===== src/rtl/at86rf215_iq_unpack_axis.sv =====
// AT86RF215 I/Q unpacker: checks sync bits, sign-extends 13-bit I/Q samples,
// buffers them and emits time-aligned AXI4-Stream packets.
module at86rf215_iq_unpack_axis #(
    parameter int FIFO_DEPTH    = 16,
    parameter int PACKET_LEN    = 256,
    parameter int ERR_CNT_WIDTH = 16
) (
    input  logic                     aclk,
    input  logic                     aresetn,
    input  logic                     enable,
    input  logic [31:0]              synced_data,
    input  logic                     write_en,
    input  logic                     in_sync,
    output logic [31:0]              m00_axis_tdata,
    output logic                     m00_axis_tvalid,
    input  logic                     m00_axis_tready,
    output logic                     m00_axis_tlast,
    output logic [1:0]               m00_axis_tuser,
    output logic                     overflow,
    output logic [ERR_CNT_WIDTH-1:0] overflow_count,
    output logic [ERR_CNT_WIDTH-1:0] frame_err_count,
    input  logic                     clear_status
);

    localparam int AW = $clog2(FIFO_DEPTH);
    localparam int PW = $clog2(PACKET_LEN);
    localparam logic [AW:0]   DEPTH_C = (AW+1)'(FIFO_DEPTH);
    localparam logic [PW-1:0] PLAST_C = PW'(PACKET_LEN - 1);

    logic          w_acc;
    logic          w_sync_ok;
    logic          w_valid;
    logic          w_ferr;
    logic [15:0]   w_i16;
    logic [15:0]   w_q16;
    logic          w_last;
    logic          w_empty;
    logic          w_full;
    logic          w_pop;
    logic          w_push;
    logic          w_drop;
    logic [34:0]   w_head;

    logic [34:0]              r_mem [FIFO_DEPTH];
    logic [AW-1:0]            r_wptr;
    logic [AW-1:0]            r_rptr;
    logic [AW:0]              r_count;
    logic [PW-1:0]            r_pcnt;
    logic                     r_ovf;
    logic [ERR_CNT_WIDTH-1:0] r_ovf_cnt;
    logic [ERR_CNT_WIDTH-1:0] r_fe_cnt;

    assign w_acc     = enable & write_en & in_sync;
    assign w_sync_ok = (synced_data[31:30] == 2'b10) &&
                       (synced_data[15:14] == 2'b01);
    assign w_valid   = w_acc & w_sync_ok;
    assign w_ferr    = w_acc & ~w_sync_ok;

    assign w_i16 = {{3{synced_data[29]}}, synced_data[29:17]};
    assign w_q16 = {{3{synced_data[13]}}, synced_data[13:1]};

    assign w_last  = (r_pcnt == PLAST_C);
    assign w_empty = (r_count == '0);
    assign w_full  = (r_count == DEPTH_C);
    assign w_pop   = ~w_empty & m00_axis_tready;
    // A full FIFO still accepts a sample when a beat leaves on the same edge
    assign w_push  = w_valid & (~w_full | w_pop);
    assign w_drop  = w_valid & ~w_push;

    assign w_head          = r_mem[r_rptr];
    assign m00_axis_tvalid = ~w_empty;
    assign m00_axis_tdata  = w_empty ? 32'h0 : w_head[31:0];
    assign m00_axis_tlast  = w_empty ? 1'b0  : w_head[32];
    assign m00_axis_tuser  = w_empty ? 2'b00 : w_head[34:33];

    assign overflow        = r_ovf;
    assign overflow_count  = r_ovf_cnt;
    assign frame_err_count = r_fe_cnt;

    always_ff @(posedge aclk) begin
        if (w_push) begin
            r_mem[r_wptr] <= {synced_data[0], synced_data[16], w_last,
                              w_q16, w_i16};
        end
    end

    always_ff @(posedge aclk or negedge aresetn) begin
        if (!aresetn) begin
            r_wptr  <= '0;
            r_rptr  <= '0;
            r_count <= '0;
        end else begin
            if (w_push) begin
                r_wptr <= r_wptr + 1'b1;
            end
            if (w_pop) begin
                r_rptr <= r_rptr + 1'b1;
            end
            if (w_push && !w_pop) begin
                r_count <= r_count + 1'b1;
            end else if (!w_push && w_pop) begin
                r_count <= r_count - 1'b1;
            end
        end
    end

    // Packet position follows time, so dropped samples still advance it
    always_ff @(posedge aclk or negedge aresetn) begin
        if (!aresetn) begin
            r_pcnt <= '0;
        end else if (!enable || !in_sync) begin
            r_pcnt <= '0;
        end else if (w_valid) begin
            r_pcnt <= w_last ? '0 : r_pcnt + 1'b1;
        end
    end

    always_ff @(posedge aclk or negedge aresetn) begin
        if (!aresetn) begin
            r_ovf     <= 1'b0;
            r_ovf_cnt <= '0;
            r_fe_cnt  <= '0;
        end else if (clear_status) begin
            r_ovf     <= 1'b0;
            r_ovf_cnt <= '0;
            r_fe_cnt  <= '0;
        end else begin
            if (w_drop) begin
                r_ovf <= 1'b1;
                if (!(&r_ovf_cnt)) begin
                    r_ovf_cnt <= r_ovf_cnt + 1'b1;
                end
            end
            if (w_ferr && !(&r_fe_cnt)) begin
                r_fe_cnt <= r_fe_cnt + 1'b1;
            end
        end
    end

endmodule

===== config.mk =====
export PLATFORM = ihp-sg13g2
export DESIGN_NAME = at86rf215_iq_unpack_axis
export DESIGN_NICKNAME = d
export VERILOG_FILES = /design/src/rtl/at86rf215_iq_unpack_axis.sv
export SDC_FILE = /design/constraint.sdc
export NUM_CORES = 1
export LEC_CHECK = 0
export ABC_AREA = 1
export BUFFER_PORTS_ARGS = -buffer_cell sg13g2_buf_2
export CAP_MARGIN = 20
export CORE_AREA = 18 18 406 216
export DETAILED_ROUTE_END_ITERATION = 7
export DIE_AREA = 0 0 424 234
export PLACE_DENSITY = 0.81
export SLEW_MARGIN = 20
export SYNTH_ARGS = -nofsm -noshare
export SYNTH_HDL_FRONTEND = slang
export SYNTH_SLANG_ARGS = --single-unit

===== constraint.sdc =====
create_clock -name aclk -period 4.3 [get_ports aclk]
set_input_delay 1.075 -clock aclk [delete_from_list [all_inputs] [get_ports aclk]]
set_output_delay 1.075 -clock aclk [all_outputs]
set_load 0.05 [all_outputs]

===== ihp-sg13g2_excerpts/config.mk =====
# From ihp-sg13g2/config.mk (excerpt)
# A value set with ?= is a default, which the design's own settings replace.
export DONT_USE_CELLS += \
sg13g2_lgcp_1 \
sg13g2_sighold \
sg13g2_slgcp_1 \
sg13g2_dfrbp_2
export CORE_MARGIN ?= 17.5
export PLACE_DENSITY ?= 0.65
export MIN_ROUTING_LAYER    ?= Metal2
export MAX_ROUTING_LAYER    ?= Metal5

===== ihp-sg13g2_excerpts/tech.lef =====
# From ihp-sg13g2/lef/sg13g2_tech.lef (excerpt)
LAYER Metal1
  TYPE ROUTING ;
  DIRECTION HORIZONTAL ;
  PITCH 0.42 ;
  WIDTH 0.16 ;
END Metal1
LAYER Metal2
  TYPE ROUTING ;
  DIRECTION VERTICAL ;
  PITCH 0.48 ;
  WIDTH 0.20 ;
END Metal2
LAYER Metal3
  TYPE ROUTING ;
  DIRECTION HORIZONTAL ;
  PITCH 0.42 ;
  WIDTH 0.20 ;
END Metal3
LAYER Metal4
  TYPE ROUTING ;
  DIRECTION VERTICAL ;
  PITCH 0.48 ;
  WIDTH 0.20 ;
END Metal4
LAYER Metal5
  TYPE ROUTING ;
  DIRECTION HORIZONTAL ;
  PITCH 0.42 ;
  WIDTH 0.20 ;
END Metal5
# From ihp-sg13g2/lef/sg13g2_stdcell.lef (excerpt)
SITE CoreSite
  CLASS CORE ;
  SIZE 0.48 BY 3.78 ;
END CoreSite

===== ihp-sg13g2_excerpts/setRC.tcl =====
# From ihp-sg13g2/setRC.tcl (excerpt)
# kohm/um and pF/um, for estimates until the routed wires are extracted.
set_layer_rc -layer Metal2 -resistance 2.53519E-03 -capacitance 1.69121E-04
set_layer_rc -layer Metal3 -resistance 1.54329E-03 -capacitance 1.82832E-04
set_layer_rc -layer Metal4 -resistance 6.31424E-04 -capacitance 1.66454E-04
set_layer_rc -layer Metal5 -resistance 6.84051E-04 -capacitance 8.57431E-05
set_wire_rc -signal -resistance 2.07259E-03 -capacitance 1.73072E-04
set_wire_rc -clock -resistance 2.48603E-03 -capacitance 1.44812E-04

===== ihp-sg13g2_excerpts/cells.lib =====
/* Parts of the Liberty data used for synthesis and timing (excerpt, values as in the source). It
   holds, for a selection of cell families, the type with the most total area after synthesis (run
   1). Some cells of the worst setup path after layout (run 1) are included. Some of that path's
   arcs have their delay table, with only the index points near the path's slews and loads. The
   other tables are samples, cut to their first index points. Everything else is left out. */
/* ihp-sg13g2/lib/sg13g2_stdcell_typ_1p20V_25C.lib */
library (sg13g2_stdcell_typ_1p20V_25C) {
  delay_model : table_lookup;
  capacitive_load_unit (1,pf);
  leakage_power_unit : "1pW";
  time_unit : "1ns";
  voltage_unit : "1V";
  nom_temperature : 25;
  nom_voltage : 1.2;
  operating_conditions (sg13g2_stdcell_typ_1p20V_25C) {
    process : 1;
    temperature : 25;
    voltage : 1.2;
  }
  power_lut_template (POWER_7x7ds1) {
    variable_1 : input_transition_time;
    variable_2 : total_output_net_capacitance;
  }
  lu_table_template (TIMING_DELAY_7x7ds1) {
    variable_1 : input_net_transition;
    variable_2 : total_output_net_capacitance;
  }
  power_lut_template (passive_POWER_7x1ds1) {
    variable_1 : input_transition_time;
  }
  cell (sg13g2_a21oi_1) {
    area : 9.072;
    cell_leakage_power : 114.477;
    pin (Y) {
      direction : "output";
      function : "!((A1*A2)+B1)";
      timing () {
        related_pin : "A1";
        timing_sense : negative_unate;
        timing_type : combinational;
        cell_rise (TIMING_DELAY_7x7ds1) {
          index_1 ("0.0186, 0.0966, 0.174, 0.3294");
          index_2 ("0.0234, 0.039, 0.0648");
          values ( \
            "0.178703, 0.268736, 0.417645", \
            "0.211162, 0.301619, 0.450773", \
            "0.238452, 0.33006, 0.479457", \
            "0.286579, 0.384197, 0.536899" \
          );
        }
      }
    }
    pin (A1) {
      direction : "input";
      capacitance : 0.00301392;
    }
    pin (A2) {
      direction : "input";
      capacitance : 0.00304949;
    }
    pin (B1) {
      direction : "input";
      capacitance : 0.00287829;
    }
  }
  cell (sg13g2_buf_1) {
    area : 7.2576;
    cell_leakage_power : 110.317;
    pin (X) {
      direction : "output";
      function : "A";
    }
    pin (A) {
      direction : "input";
      capacitance : 0.00226339;
    }
  }
  cell (sg13g2_buf_2) {
    area : 9.072;
    pin (X) {
      direction : "output";
      function : "A";
      timing () {
        related_pin : "A";
        timing_sense : positive_unate;
        timing_type : combinational;
        cell_rise (TIMING_DELAY_7x7ds1) {
          index_1 ("0.174, 0.3294, 0.6408");
          index_2 ("0.001, 0.0468, 0.078");
          values ( \
            "0.117733, 0.190429, 0.234213", \
            "0.152792, 0.229717, 0.272788", \
            "0.200937, 0.287749, 0.330368" \
          );
        }
      }
    }
    pin (A) {
      direction : "input";
      capacitance : 0.00261926;
    }
  }
  cell (sg13g2_dfrbpq_1) {
    area : 48.9888;
    cell_leakage_power : 510.516;
    pin (Q) {
      direction : "output";
      function : "IQ";
      timing () {
        related_pin : "CLK";
        timing_sense : non_unate;
        timing_type : rising_edge;
        cell_rise (TIMING_DELAY_7x7ds1) {
          index_1 ("0.0186, 0.0966");
          index_2 ("0.0234, 0.039, 0.0648");
          values ( \
            "0.221556, 0.264872, 0.336742", \
            "0.259702, 0.303134, 0.374646" \
          );
        }
      }
    }
    pin (CLK) {
      direction : "input";
      capacitance : 0.00276968;
      internal_power () {
        rise_power (passive_POWER_7x1ds1) {
          index_1 ("0.0186, 0.0966");
          values ( \
            "0.0110468, 0.0106605" \
          );
        }
      }
    }
    pin (D) {
      direction : "input";
      capacitance : 0.00141962;
    }
    pin (RESET_B) {
      direction : "input";
      capacitance : 0.00508666;
    }
    ff (IQ,IQN) {
      clear : "RESET_B'";
      clocked_on : "CLK";
      next_state : "D";
    }
  }
  cell (sg13g2_inv_1) {
    area : 5.4432;
    pin (Y) {
      direction : "output";
      function : "!(A)";
      timing () {
        related_pin : "A";
        timing_sense : negative_unate;
        timing_type : combinational;
        cell_fall (TIMING_DELAY_7x7ds1) {
          index_1 ("0.0966, 0.174, 0.3294, 0.6408");
          index_2 ("0.039, 0.0648, 0.108");
          values ( \
            "0.155482, 0.21366, 0.309006", \
            "0.196172, 0.259858, 0.357974", \
            "0.259958, 0.33725, 0.447722", \
            "0.355484, 0.457674, 0.59548" \
          );
        }
      }
    }
    pin (A) {
      direction : "input";
      capacitance : 0.00286745;
    }
  }
  cell (sg13g2_nand2_1) {
    area : 7.2576;
    cell_leakage_power : 81.2456;
    pin (Y) {
      direction : "output";
      function : "!(A*B)";
    }
    pin (A) {
      direction : "input";
      capacitance : 0.00288593;
    }
    pin (B) {
      direction : "input";
      capacitance : 0.00297812;
    }
  }
  cell (sg13g2_nand3_1) {
    area : 9.072;
    pin (Y) {
      direction : "output";
      function : "!(A*B*C)";
      timing () {
        related_pin : "B";
        timing_sense : negative_unate;
        timing_type : combinational;
        cell_fall (TIMING_DELAY_7x7ds1) {
          index_1 ("0.0186, 0.0966");
          index_2 ("0.001, 0.0234, 0.039");
          values ( \
            "0.0533148, 0.188643, 0.281644", \
            "0.0793009, 0.223065, 0.316535" \
          );
        }
      }
      timing () {
        related_pin : "C";
        timing_sense : negative_unate;
        timing_type : combinational;
        cell_rise (TIMING_DELAY_7x7ds1) {
          index_1 ("0.0966, 0.174, 0.3294");
          index_2 ("0.001, 0.0234");
          values ( \
            "0.0617536, 0.139592", \
            "0.0792797, 0.175198", \
            "0.102656, 0.231595" \
          );
        }
      }
    }
    pin (A) {
      direction : "input";
      capacitance : 0.00287977;
    }
    pin (B) {
      direction : "input";
      capacitance : 0.00300949;
    }
    pin (C) {
      direction : "input";
      capacitance : 0.00297917;
    }
  }
  cell (sg13g2_o21ai_1) {
    area : 9.072;
    cell_leakage_power : 126.64;
    pin (Y) {
      direction : "output";
      function : "!((A1+A2)*B1)";
      internal_power () {
        related_pin : "B1";
        rise_power (POWER_7x7ds1) {
          index_1 ("0.0186, 0.0966");
          index_2 ("0.001, 0.0234");
          values ( \
            "0.00172614, 0.00224959", \
            "0.00156982, 0.00200902" \
          );
        }
      }
    }
    pin (A1) {
      direction : "input";
      capacitance : 0.00337155;
    }
    pin (A2) {
      direction : "input";
      capacitance : 0.0033406;
    }
    pin (B1) {
      direction : "input";
      capacitance : 0.00320963;
    }
  }
}

# == Word-level counts from Yosys, hierarchy flattened ==
# Memory sizes are Yosys's and may differ from the RTL's.
# Cells that the tools add are included.
# W data, S select, Z words.
# word_totals
output_inout_bits,69
n_memories,1
ramBits,560
register_bits,54
word_cells,67
# classes
bitwise_logic,12
reduce_logical,18
n_eq_ne,5
muxes,17
n_addsub,7
# mem_list
memory,words,word_bits,read_ports,rd_ports_with_merged_regs,wr,line_no,text
r_mem,16,35,1,0,1,44,logic [34:0] r_mem [FIFO_DEPTH];
# op_table
operator,n
$mux W16,5
$add A16 B1 Y16 const B,2
$mux W32,1
$reduce_and A16 Y1,2
$mux W8,3
$mux W5,2
$add A4 B1 Y4 const B,2
$add A8 B1 Y8 const B,1
$eq A8 B8 Y1 const B,1
$reduce_bool A2 Y1,4
$and A1 B1 Y1,7
$add A5 B1 Y5 const B,1
$eq A5 B5 Y1 const B,1
$logic_not A1 Y1,5
$logic_not A5 Y1,1
$mux W1,5
$sub A5 B1 Y5 const B,1
$logic_and A1 B1 Y1,4
$not A1 Y1,4
$eq A2 B1 Y1 const B,1
$eq A2 B2 Y1 const B,1
$mux W2,1
$ne A2 B2 Y1 const B,1
$reduce_and A2 Y1,1
other kinds (2),2

# == Logic depth before layout (Yosys ltp) ==
# Gate-level depths: netlist (run 1).
# depth
depth_word,9
ltp_mapped,16

# == Worst setup path after synthesis (run 1) ==
# OpenSTA, ideal clock, no wires.
# synth_path
path_kind,register to output
start,reg r_rptr[1]
end,out m00_axis_tdata[13]
path_stages_with_launch,12
setup_slack_ps,1532
arrival_time_ps,1693
path_buffers,5
t_required_ps,3225
path_cell_list,dfrbpq_1 inv_1 buf_1 nor2_1 buf_1 buf_1 buf_1 a22oi_1 nand3_1 nand3_1 a21oi_1 buf_1
# synth_via
elab_chain_cells,2
# synth_rtl
element,line_no,text
"start, declared",46,logic [AW-1:0] r_rptr;
"start signal, assigned",97,r_rptr <= r_rptr + 1'b1;
$mem_v2 Z16 W35,--,
$mux W32,72,assign m00_axis_tdata = w_empty ? 32'h0 : w_head[31:0];
"end, declared",14,"output logic [31:0] m00_axis_tdata,"
# Every way passes these cells.

# == Worst setup path after layout (run 1) ==
# layout_path
start,reg r_rptr[0]
end,out m00_axis_tdata[29]
# The elaborated chain is that of the path after synthesis.

# == Use of the excerpt's cells after synthesis (run 1) ==
# synth_cells_by_type
cell,n,area_um2
dfrbpq_1,518,25376.2
nand2_1,585,4245.7
o21ai_1,469,4254.8
nand3_1,320,2903.0
buf_1,188,1364.4
a21oi_1,124,1124.9
inv_1,84,457.2
buf_2,45,408.2
types not in the excerpt (24),464,4755.8
all cells,2797,44890.3

# == Slew, load and delay along the final worst setup path (run 1) ==
# Loads are pin plus wire capacitance. Wire resistance can move a delay away from a plain table lookup.
# layout_launch
path_kind,register to output
launch_clk_at_ns,0.3248
# layout_arcs
cell,arc,edges,wire_delay_in_ns,input_transition_ns,fanout,output_load_pF,arc_delay_ns
dfrbpq_1,CLK to Q,rise to rise,0.0000,0.0240,7,0.0415,0.2739
buf_1,A to X,rise to rise,0.0012,0.1733,8,0.0459,0.2330
inv_1,A to Y,rise to fall,0.0003,0.1923,7,0.0538,0.2401
buf_1,A to X,fall to fall,0.0020,0.1935,8,0.0477,0.2208
buf_1,A to X,fall to fall,0.0011,0.1532,7,0.0332,0.1793
buf_1,A to X,fall to fall,0.0006,0.1091,8,0.0362,0.1740
nand2b_1,B to Y,fall to rise,0.0003,0.1176,1,0.0059,0.0751
nand3_1,A to Y,rise to fall,0.0001,0.0555,1,0.0107,0.1171
nand3_1,C to Y,fall to rise,0.0002,0.1155,1,0.0108,0.1019
nand3_1,B to Y,rise to fall,0.0003,0.0927,1,0.0092,0.1303
a21oi_1,A1 to Y,fall to rise,0.0002,0.1191,4,0.0402,0.3156
buf_2,A to X,rise to rise,0.0022,0.3684,1,0.0541,0.2465
# layout_capture
arrival_time_ns,2.6416
t_required_ns,3.2250
setup_slack_ns,0.5834

==> impl_results.md, run 1 <==
* Max-slew violations at 0
* Syn Inst Count at 2,797
* CTS Root Cell: buf_16
* Cell type with the largest total area after synthesis: dfrbpq_1
* Tap cell count at 0
* Synth area leaders: dfrbpq_1 57%, o21ai_1 9.5%, nand2_1 9.5%
* Metal4 wire length at 5.422 mm
* Routability cong. at 0.4689
* TritonCTS buffer count at between 80 and 90
* PostCTS Resize Cnt at 0
* Max-fanout violation count at 1
* Mapped Area at 44,890 sq um
* Fmax at 0.2691 GHz
* GRT Overall Usage at 0.1370
* DIE AREA at 99,220 sq um
* Htree depth at 4
* Slew @ Worst Pin at 0.5795 ns
* First-pass GRT wire length at 161.0 mm
* Final Non-Filler Cells at between 3,000 and 4,000
* Worst Setup End Kind: primary output
* Pwr dens at 275.1 nW/um^2
* Hpwl dp at 80.24 mm
* Iteration-0 DRC count of the detailed router at 1,512
* Final setup violation count at 0
* Post-synth cell types at 32
* CTS tree: done
* Reg2reg end: overflow_count[11]
* Count leader, synth: nand2_1
* Routed Antenna Nets at 0
* I/O Pins at 108
* CP Cell Sequence: buf_1 -> inv_1 -> buf_1 -> buf_1 -> buf_1 -> nand2b_1 -> nand3_1 -> nand3_1 -> nand3_1 -> a21oi_1 -> buf_2
* Largest net degree at the start of global routing at 17
* Setup CP Type: reg -> out
* Via count at 22,011
* Placed standard-cell area at just under 50,000 sq um
* Syn-to-layout area delta at 20.21%
* Nets at 3,578
* N_diodes at 0
* Vias/cell at 6.195
* Util after Layout at 0.7088
* Core outline area at 76,140 sq um
* FF-to-FF setup slack at around 1.9 ns
* Share of layout cells above drive strength 1 at 0.07261
* Sequential cell area fraction in the yosys report at 0.5653
* Worst r2r src: overflow_count[0]
* Worst R2R Path Depth at 12
* Hold_buf cts at 0
* Clock Latency Late Sink at roughly 0.33 ns
* RSZ-0062 raised after global routing: false
* HP Start: r_mem[9][15]
* Hold path endpoint: r_mem[9][15]
* I/O Buffers at 107
* Effective utilization at floorplan at 0.5896
* CP max-delay cell: a21oi_1
* Post-CTS Setup Inserts at 0
* Critical Path Fanout Max at 8
* Row Count at 52
* Predominant post-synthesis flop cell: dfrbpq_1
* Fill cell count at 3,409
* Post-synth top area share at 0.5653
* Hold path depth at 2
* Metal3 wire len at 52.33 mm
* Multi-input logic area at 16,770 sq um
* Cell with the most instances on the worst path: buf_1
* Sequential cell area at 25,380 sq um
* FF+latch count, synth at 518
* Peak supply drop at 14.02 mV
* Ys Warns at 1
* HP Class: reg -> reg
* Max-cap violation count at 0
* Worst Path Required at 3.22 ns
* Synth cell count leaders: 585 x nand2_1, 518 x dfrbpq_1, 469 x o21ai_1
* Clock skew at around 0.012 ns
* Total leakage power at 1.731 uW
* Avg Cell Area, Syn at 16.05 sq um
* Worst path max stage delay at 0.32 ns
* Chip width at 424 um
* Clock-pin slew on the worst setup and hold paths at roughly 0.02 ns
* Grt ovf at 0
* CP startpoint kind: flip-flop
* Failing checks: fanout limit
* Period utilization at 0.8643
* Vias in the first global route at 21,920
* Pre-Repair DR Iteration Count at 5
* Relative slew slack at 0.7689
* Setup TNS Final at 0 ns
* Die Y at 234 um
* Metal2 Routed Length at 48.80 mm
* Placed cell count at roughly 3,500
* DRC at 0
* Routed WL at about 110 mm
* Overall Power at 14,850 uW
* CP arrival at between 2 and 3 ns
* Final min period at 3.717 ns
* Crit path launch: r_rptr[0]
* Routed WL per cell at 30.06 um
* Initial antenna violation count at 2
* Final hold violation count at 0
* Clk sink count at 518
* Outcome: complete, but fails checks
* Max Root-Sink Buffers at 3
* Design Area, Final at 53,960 sq um
-- area by class of cell --
| class | count | area share |
|---|---|---|
| flip-flops and latches | 518 | 0.4702 |
| multi-input cells | 1928 | 0.3107 |
| clock buffers | 97 | 0.08153 |
| repair buffers | 459 | 0.06620 |
| tie cells | 464 | 0.06240 |
| inverters | 86 | 0.008742 |
| clock inverters | 1 | 0.0001345 |
-- registers in the layout (all words and copies together), names as in the netlist --
| register | flops |
|---|---|
| r_pcnt | 8 |
| r_count | 5 |
| overflow | 1 |
| overflow_count | 16 |
| r_mem | 464 |
| r_wptr | 4 |
| r_rptr | 4 |
| frame_err_count | 16 |
-- logic make-up (layout without fill, tap and decap cells) --
| logic type | after synthesis | count (layout) | share of synthesized area |
|---|---|---|---|
| buf+inv | 350 | 643 | 0.06103 |
| mux | 7 | 7 | 0.002829 |
| other cells | 1 | 464 | 0.0001617 |
| flops | 518 | 518 | 0.5653 |
| xor+xnor | 14 | 14 | 0.004527 |
| compound gates | 646 | 646 | 0.1333 |
| simple gates | 1261 | 1261 | 0.2328 |
-- placed cells by master (no fill, tap or decap), types with 17 or more instances in the layout --
master and count:
dfrbpq_1 518, nand2_1 585, o21ai_1 469, nand3_1 320
nand4_1 17, nand2b_1 227, buf_1 335, inv_1 84
buf_2 121, nor3_1 17, tiehi 464, buf_16 97
nor2_1 42, a22oi_1 42, a21oi_1 124, nand2_2 25
-- how the worst max path moves through the flow --
stage                              end
floorplan           m00_axis_tdata[13]
finish              m00_axis_tdata[29]
global route        m00_axis_tdata[28]
global placement          r_mem[6][18]
detailed placement        r_mem[7][19]
CTS                 m00_axis_tdata[28]
-- worst max-delay path, delay by kind of cell (launching register included) --
kind            cells  cell delay [ns]
flops               1             0.27
simple gates        4             0.43
buf+inv             6             1.29
compound gates      1             0.32
-- stage by stage --
step | hold WS [ns] | worst slack [ns]
global route | 0.2982 | 0.4178
detailed placement | 0.2788 | 0.7684
global placement | 0.2741 | 0.9563
CTS | 0.2864 | 0.6211
floorplan | 0.2645 | 1.532
finish | 0.2854 | 0.5834
-- routing by layer --
metal   global-route usage  part of all wire  vias up
Metal5           0.0004122            0.0023        -
Metal4            0.005465             0.051       27
Metal3              0.2454              0.49      911
Metal2              0.3019              0.46    10316
Metal1                   -                 -    10757
-- power breakdown --
part / switching [uW] / internal [uW]
Combinational: 2380 / 873
Sequential: 72.1 / 6680
Clock: 1570 / 3270
Total: 4020 / 10800
Note: power is estimated with default switching activity, not from simulation.
==> run 2, diff against run 1 <==
--- a/config.mk
+++ b/config.mk
@@ -12,6 +12,7 @@
 export DETAILED_ROUTE_END_ITERATION = 7
 export DIE_AREA = 0 0 424 234
 export PLACE_DENSITY = 0.81
+export REMOVE_ABC_BUFFERS = 1
 export SLEW_MARGIN = 20
 export SYNTH_ARGS = -nofsm -noshare
 export SYNTH_HDL_FRONTEND = slang
==> impl_results.md, run 2 (synthesis results as in run 1) <==
* Final min period at 3.441 ns (was 3.717 ns)
* Chip width at 424 um (unchanged)
* Critical Path Fanout Max at 8 (unchanged)
* Failing checks: fanout limit (unchanged)
* Grt ovf at 0 (unchanged)
* Placed cell count at 3,447 (was 3,455)
* Util after Layout at 0.7077 (was 0.7088)
* Reg2reg end: frame_err_count[10] (was overflow_count[11])
* Worst Path Required at 3.22 ns (about the same)
* CTS tree: done (unchanged)
* First-pass GRT wire length at 150.9 mm (was 161.0 mm)
* Clock Latency Late Sink at 0.33 ns (about the same)
* Routed WL at 98.28 mm (was 106.8 mm)
* DIE AREA at 99,220 sq um (unchanged)
* Vias in the first global route at 21,665 (was 21,920)
* Initial antenna violation count at 0 (was 2)
* Clk sink count at 518 (unchanged)
* Routed Antenna Nets at 0 (unchanged)
* Hold_buf cts at 0 (unchanged)
* Hpwl dp at 73.31 mm (was 80.24 mm)
* Worst path max stage delay at 0.28 ns (was 0.32 ns)
* I/O Pins at 108 (unchanged)
* Setup CP Type: reg -> out (unchanged)
* Clock-pin slew on the worst setup and hold paths at 0.02 ns (about the same)
* Tap cell count at 0 (unchanged)
* Slew @ Worst Pin at 0.6729 ns (was 0.5795 ns)
* Hold path endpoint: r_mem[9][5] (was r_mem[9][15])
* Htree depth at 4 (unchanged)
* Period utilization at 0.8002 (was 0.8643)
* Routability cong. at 0.4639 (was 0.4689)
* TritonCTS buffer count at 82 (unchanged)
* Routed WL per cell at 27.72 um (was 30.06 um)
* Cell with the most instances on the worst path: buf_1 (unchanged)
* Number of flip-flops in the largest register at 464 (unchanged)
* CP startpoint kind: flip-flop (unchanged)
* Max-cap violation count at 0 (unchanged)
* HP Class: reg -> reg (unchanged)
* DRC at 0 (unchanged)
* Outcome: complete, but fails checks (unchanged)
* Vias/cell at 6.109 (was 6.195)
* Nets at 3,570 (was 3,578)
* Syn-to-layout area delta at 20.02% (was 20.21%)
* Total leakage power at 1.735 uW (was 1.731 uW)
* GRT Overall Usage at 0.1257 (was 0.1370)
* Clock skew at 0.009670 ns (was 0.01155 ns)
* CTS Root Cell: buf_16 (unchanged)
* Core outline area at 76,140 sq um (unchanged)
* Final Non-Filler Cells at 3,545 (was 3,553)
* FF-to-FF setup slack at 1.88 ns (was 1.85 ns)
* Post-CTS Setup Inserts at 0 (unchanged)
* Pwr dens at 271.9 nW/um^2 (was 275.1 nW/um^2)
* Pre-Repair DR Iteration Count at 5 (unchanged)
* Relative slew slack at 0.7317 (was 0.7689)
* Row Count at 52 (unchanged)
* Max Root-Sink Buffers at 3 (unchanged)
* Worst R2R Path Depth at 12 (unchanged)
* GRT Max-Usage Layer: Metal2 (unchanged)
* Most common cell after layout, fill and taps aside: nand2_1 (unchanged)
* PostCTS Resize Cnt at 0 (unchanged)
* Final setup violation count at 0 (unchanged)
* Iteration-0 DRC count of the detailed router at 1,470 (was 1,512)
* Fmax at 0.2906 GHz (was 0.2691 GHz)
* Hold path depth at 2 (unchanged)
* Die Y at 234 um (unchanged)
* Worst r2r src: frame_err_count[0] (was overflow_count[0])
* Max-slew violations at 0 (unchanged)
* Effective utilization at floorplan at 0.5896 (unchanged)
* Worst Setup End Kind: primary output (unchanged)
* GR Util Metal4 at 0.003093 (was 0.005465)
* Grt Metal3 use at 0.2204 (was 0.2454)
* N_diodes at 0 (unchanged)
* Final hold violation count at 0 (unchanged)
* Final worst slack at 0.8592 ns (was 0.5834 ns)
* Share of layout cells above drive strength 1 at 0.06968 (was 0.07261)
* HP Start: r_mem[9][5] (was r_mem[9][15])
* Sequential cell area at 25,380 sq um (unchanged)
* Setup TNS Final at 0 ns (unchanged)
* Register name with the most flops: r_mem (unchanged)
* I/O Buffers at 107 (unchanged)
* Via count at 21,657 (was 22,011)
* Max-fanout violation count at 1 (unchanged)
* CP Cell Sequence: buf_1 -> buf_1 -> buf_1 -> buf_1 -> mux2_1 -> a221oi_1 -> nand3b_1 -> a21oi_1 -> buf_2 (was buf_1 -> inv_1 -> buf_1 -> buf_1 -> buf_1 -> nand2b_1 -> nand3_1 -> nand3_1 -> nand3_1 -> a21oi_1 -> buf_2)
* CP arrival at 2.37 ns (was 2.64 ns)
* CP max-delay cell: dfrbpq_1 (was a21oi_1)
* RSZ-0062 raised after global routing: false (unchanged)
* Pre-CTS WS at 0.8583 ns (was 0.7684 ns)
* Most frequent cells in the layout: 585 x nand2_1, 518 x dfrbpq_1, 469 x o21ai_1 (unchanged)
* Grt Metal2 use at 0.2845 (was 0.3019)
* Fill cell count at 3,413 (was 3,409)
* Peak supply drop at 10.09 mV (was 14.02 mV)
* Largest net degree at the start of global routing at 17 (unchanged)
* Multi-input logic area at 16,770 sq um (unchanged)
run 2: changes by cell type in the layout (fill, tap and decap cells not counted):
cell / delta
buf_2: -10
buf_1: +3
buf_4: -1
run 2: power breakdown:
part           switching [uW]  internal, uW
logic                    2230           854
clock network            1550          3270
registers                58.8          6680
total                    3840         10800
run 2: final cells by class:
cell class,instances,area share
clock buffers,97,0.08166
clock inverters,1,0.0001347
inverters,86,0.008755
multi-input cells,1928,0.3112
flip-flops and latches,518,0.4710
tie cells,464,0.06250
repair buffers,451,0.06476
run 2: critical path, delay by kind of cell, from the launching register on:
| family | cells | cell delay [ns] |
|---|---|---|
| flip-flops | 1 | 0.28 |
| AO/OA/AOI/OAI | 2 | 0.28 |
| multiplexers | 1 | 0.20 |
| buffers and inverters | 5 | 1.15 |
| AND/OR/NAND/NOR | 1 | 0.14 |
run 2: metrics by stage:
step	power (uW)	hold WS, ns	cell area [sq um]
final	14650	0.2870	53880
after global routing	15080	0.2962	53880
after CTS	14580	0.2866	53880
after detailed placement	9779	0.2789	49470
after global placement	9730	0.2744	49470
after floorplan	8821	0.2645	45980
run 2: worst max-delay path by stage:
stage | start | endpoint | slack [ns]
after floorplan | r_rptr[1] | m00_axis_tdata[28] | -1.98
after global placement | in_sync | r_mem[0][4] | 0.91
after detailed placement | in_sync | r_mem[0][4] | 0.86
after CTS | r_rptr[0] | m00_axis_tdata[11] | 0.88
after global routing | r_rptr[0] | m00_axis_tdata[11] | 0.69
final | r_rptr[0] | m00_axis_tdata[11] | 0.86
run 2: layer usage:
layer	vias up	wire length (um)
Metal1	10744	-
Metal3	751	46750
Metal5	-	213
Metal4	21	4274
Metal2	10141	47040
==> run 3, diff against run 2 <==
==> constraint.sdc (replaced) <==
create_clock -name aclk -period 3.18 [get_ports aclk]
set_input_delay 0.795 -clock aclk [delete_from_list [all_inputs] [get_ports aclk]]
set_output_delay 0.795 -clock aclk [all_outputs]
set_load 0.05 [all_outputs]
==> impl_results.md, run 3 (synthesis results as in run 1) <==
* Outcome: complete, but fails checks (unchanged)
* Failing checks: fanout limit (unchanged)
* Placed standard-cell area at 49,710 sq um (was 49,470 sq um)
* Net Sw Frac at 0.2619 (was 0.2621)
* Final min period at approximately 3.0 ns
* Htree depth at 4 (unchanged)
* TritonCTS buffer count at 82 (unchanged)
* Max-slew violations at 0 (unchanged)
* DIE AREA at 99,220 sq um (unchanged)
* HP Start: r_mem[12][8] (was r_mem[9][5])
* Internal power at 14,650 uW (was 10,810 uW)
* Clock-pin slew on the worst setup and hold paths at 0.02 ns (about the same)
* Routability cong. at 0.4680 (was 0.4639)
* Core outline area at 76,140 sq um (unchanged)
* Vias in the first global route at 22,054 (was 21,665)
* Design Area, Final at 54,120 sq um (was 53,880 sq um)
* Gate power share at 0.212 (was 0.211)
* Final hold violation count at 0 (unchanged)
* Clock skew at 0.01185 ns (was 0.009670 ns)
* Max Root-Sink Buffers at 3 (unchanged)
* Pre-Repair DR Iteration Count at 5 (unchanged)
* Max-cap violation count at 0 (unchanged)
* CTS tree: done (unchanged)
* Clk pwr share at 0.328 (was 0.329)
* Iteration-0 DRC count of the detailed router at 1,583 (was 1,470)
* Routed WL per cell at 28.56 um (was 27.72 um)
* CTS Root Cell: buf_16 (unchanged)
* Period utilization at 0.9394
* Slew @ Worst Pin at 0.6564 ns (was 0.6729 ns)
* Tap cell count at 0 (unchanged)
* Clock Latency Late Sink at 0.33 ns (about the same)
* Nets at 3,592 (was 3,570)
* CP arrival at 2.19 ns (was 2.37 ns)
* Total leakage power at 1.734 uW (was 1.735 uW)
* Routed WL at 101.9 mm (was 98.28 mm)
* Row Count at 52 (unchanged)
* Worst r2r src: r_count[0] (was frame_err_count[0])
* Initial antenna violation count at 0 (unchanged)
* Fmax at 0.3347 GHz
* RSZ-0062 raised after global routing: false (unchanged)
* Max-fanout violation count at 1 (unchanged)
* Routed Antenna Nets at 0 (unchanged)
* HP Class: reg -> reg (unchanged)
* Final setup violation count at 0 (unchanged)
* Grt ovf at 0 (unchanged)
* Vias/cell at 6.113 (was 6.109)
* N_diodes at 0 (unchanged)
* DRC at 0 (unchanged)
* Number of flip-flops in the largest register at 464 (unchanged)
* Register name with the most flops: r_mem (unchanged)
* Util after Layout at 0.7108 (was 0.7077)
* Peak supply drop at 7.398 mV (was 10.09 mV)
* CP startpoint kind: flip-flop (unchanged)
* Chip width at 424 um (unchanged)
* Hold path depth at 2 (unchanged)
* First-pass GRT wire length at 155.7 mm (was 150.9 mm)
* Most frequent cells in the layout: 585 x nand2_1, 518 x dfrbpq_1, 469 x o21ai_1 (unchanged)
* Pwr dens at 366.7 nW/um^2 (was 271.9 nW/um^2)
* Critical Path Fanout Max at 8 (unchanged)
* Clk sink count at 518 (unchanged)
* Worst R2R Path Depth at 11 (was 12)
* Part of the power in registers at 0.460 (about the same)
* Most common cell after layout, fill and taps aside: nand2_1 (unchanged)
* GRT Overall Usage at 0.1304 (was 0.1257)
* Via count at 21,805 (was 21,657)
* Relative slew slack at 0.7382 (was 0.7317)
* Syn-to-layout area delta at 20.56% (was 20.02%)
* Setup CP Type: reg -> out (unchanged)
* Worst Path Required at 2.38 ns (was 3.22 ns)
* Hpwl dp at 75.62 mm (was 73.31 mm)
* Effective utilization at floorplan at 0.5896 (unchanged)
* Sw power at 5197 uW (was 3839 uW)
* Crit path launch: r_rptr[1] (was r_rptr[0])
* Share of layout cells above drive strength 1 at 0.07653 (was 0.06968)
* I/O Buffers at 107 (unchanged)
* I/O Pins at 108 (unchanged)
* Die Y at 234 um (unchanged)
* Largest net degree at the start of global routing at 17 (unchanged)
* FF-to-FF setup slack at 0.72 ns (was 1.88 ns)
* Worst Setup End Kind: primary output (unchanged)
run 3: cell count changes in the layout (fill, tap and decap cells not counted), sizes merged:
cell and change:
buf +22
run 3: area by class of cell:
type                            instances  area (sq um)
Fill cell                            3351         22020
Inverter                               86         471.7
Sequential cell                       518         25380
Clock inverter                          1         7.258
Clock buffer                           97          4400
Tie cell                              464          3368
Multi-Input combinational cell       1928         16770
Timing Repair Buffer                  473          3727
run 3: path summary, 6_finish.rpt:
check,to
max,m00_axis_tdata[10]
min,r_mem[12][8]
max reg2reg,r_count[4]
min reg2reg,r_mem[12][8]
max in group asynchronous,r_wptr[0]
min in group asynchronous,overflow_count[9]
run 3: worst max-delay path, stage by stage (launching register included):
cell	delay, ns
dfrbpq_1	0.17
inv_1	0.05
buf_1	0.20
buf_1	0.26
buf_1	0.22
buf_1	0.21
buf_1	0.19
nand3_1	0.12
nand3_1	0.06
nand3_1	0.08
a21oi_1	0.13
buf_2	0.18
run 3: per-stage QoR:
stage | power, uW | setup TNS [ns] | setup WS, ns | hold slack, ns | instances
floorplan | 11930 | -127.57 | -2.818 | 0.2645 | 2996
global placement | 13190 | 0 | 0.5189 | 0.2745 | 3469
detailed placement | 13290 | 0 | 0.4148 | 0.2790 | 3469
CTS | 19760 | 0 | 0.08355 | 0.2865 | 3567
global route | 20430 | 0 | 0.03391 | 0.2950 | 3567
finish | 19850 | 0 | 0.1927 | 0.2862 | 3567
run 3: power groups by stage:
| stage | sequential, uW | clock, uW | combinational (uW) |
|---|---|---|---|
| after floorplan | 9300 | 0 | 2620 |
| after global placement | 9180 | 0 | 4010 |
| after detailed placement | 9190 | 0 | 4100 |
| after CTS | 9120 | 6500 | 4140 |
| after global routing | 9130 | 6730 | 4560 |
| final | 9120 | 6510 | 4210 |
run 3: routing by layer:
layer   vias to the layer above  GRT usage  part of all wire  wire, um
Metal2                    10042     0.2955              0.47     47870
Metal1                    10796          -                 -         -
Metal4                       12   0.007541             0.058      5954
Metal3                      955     0.2253              0.47     47890
Metal5                        -          0            0.0016       167
run 3: what timing repair did:
item,in CTS,in global routing
endpoints found under the setup margin,0,9
setup buffers,0,0
gates resized for setup,0,1
endpoints found under the hold margin,0,0
hold buffers,0,0
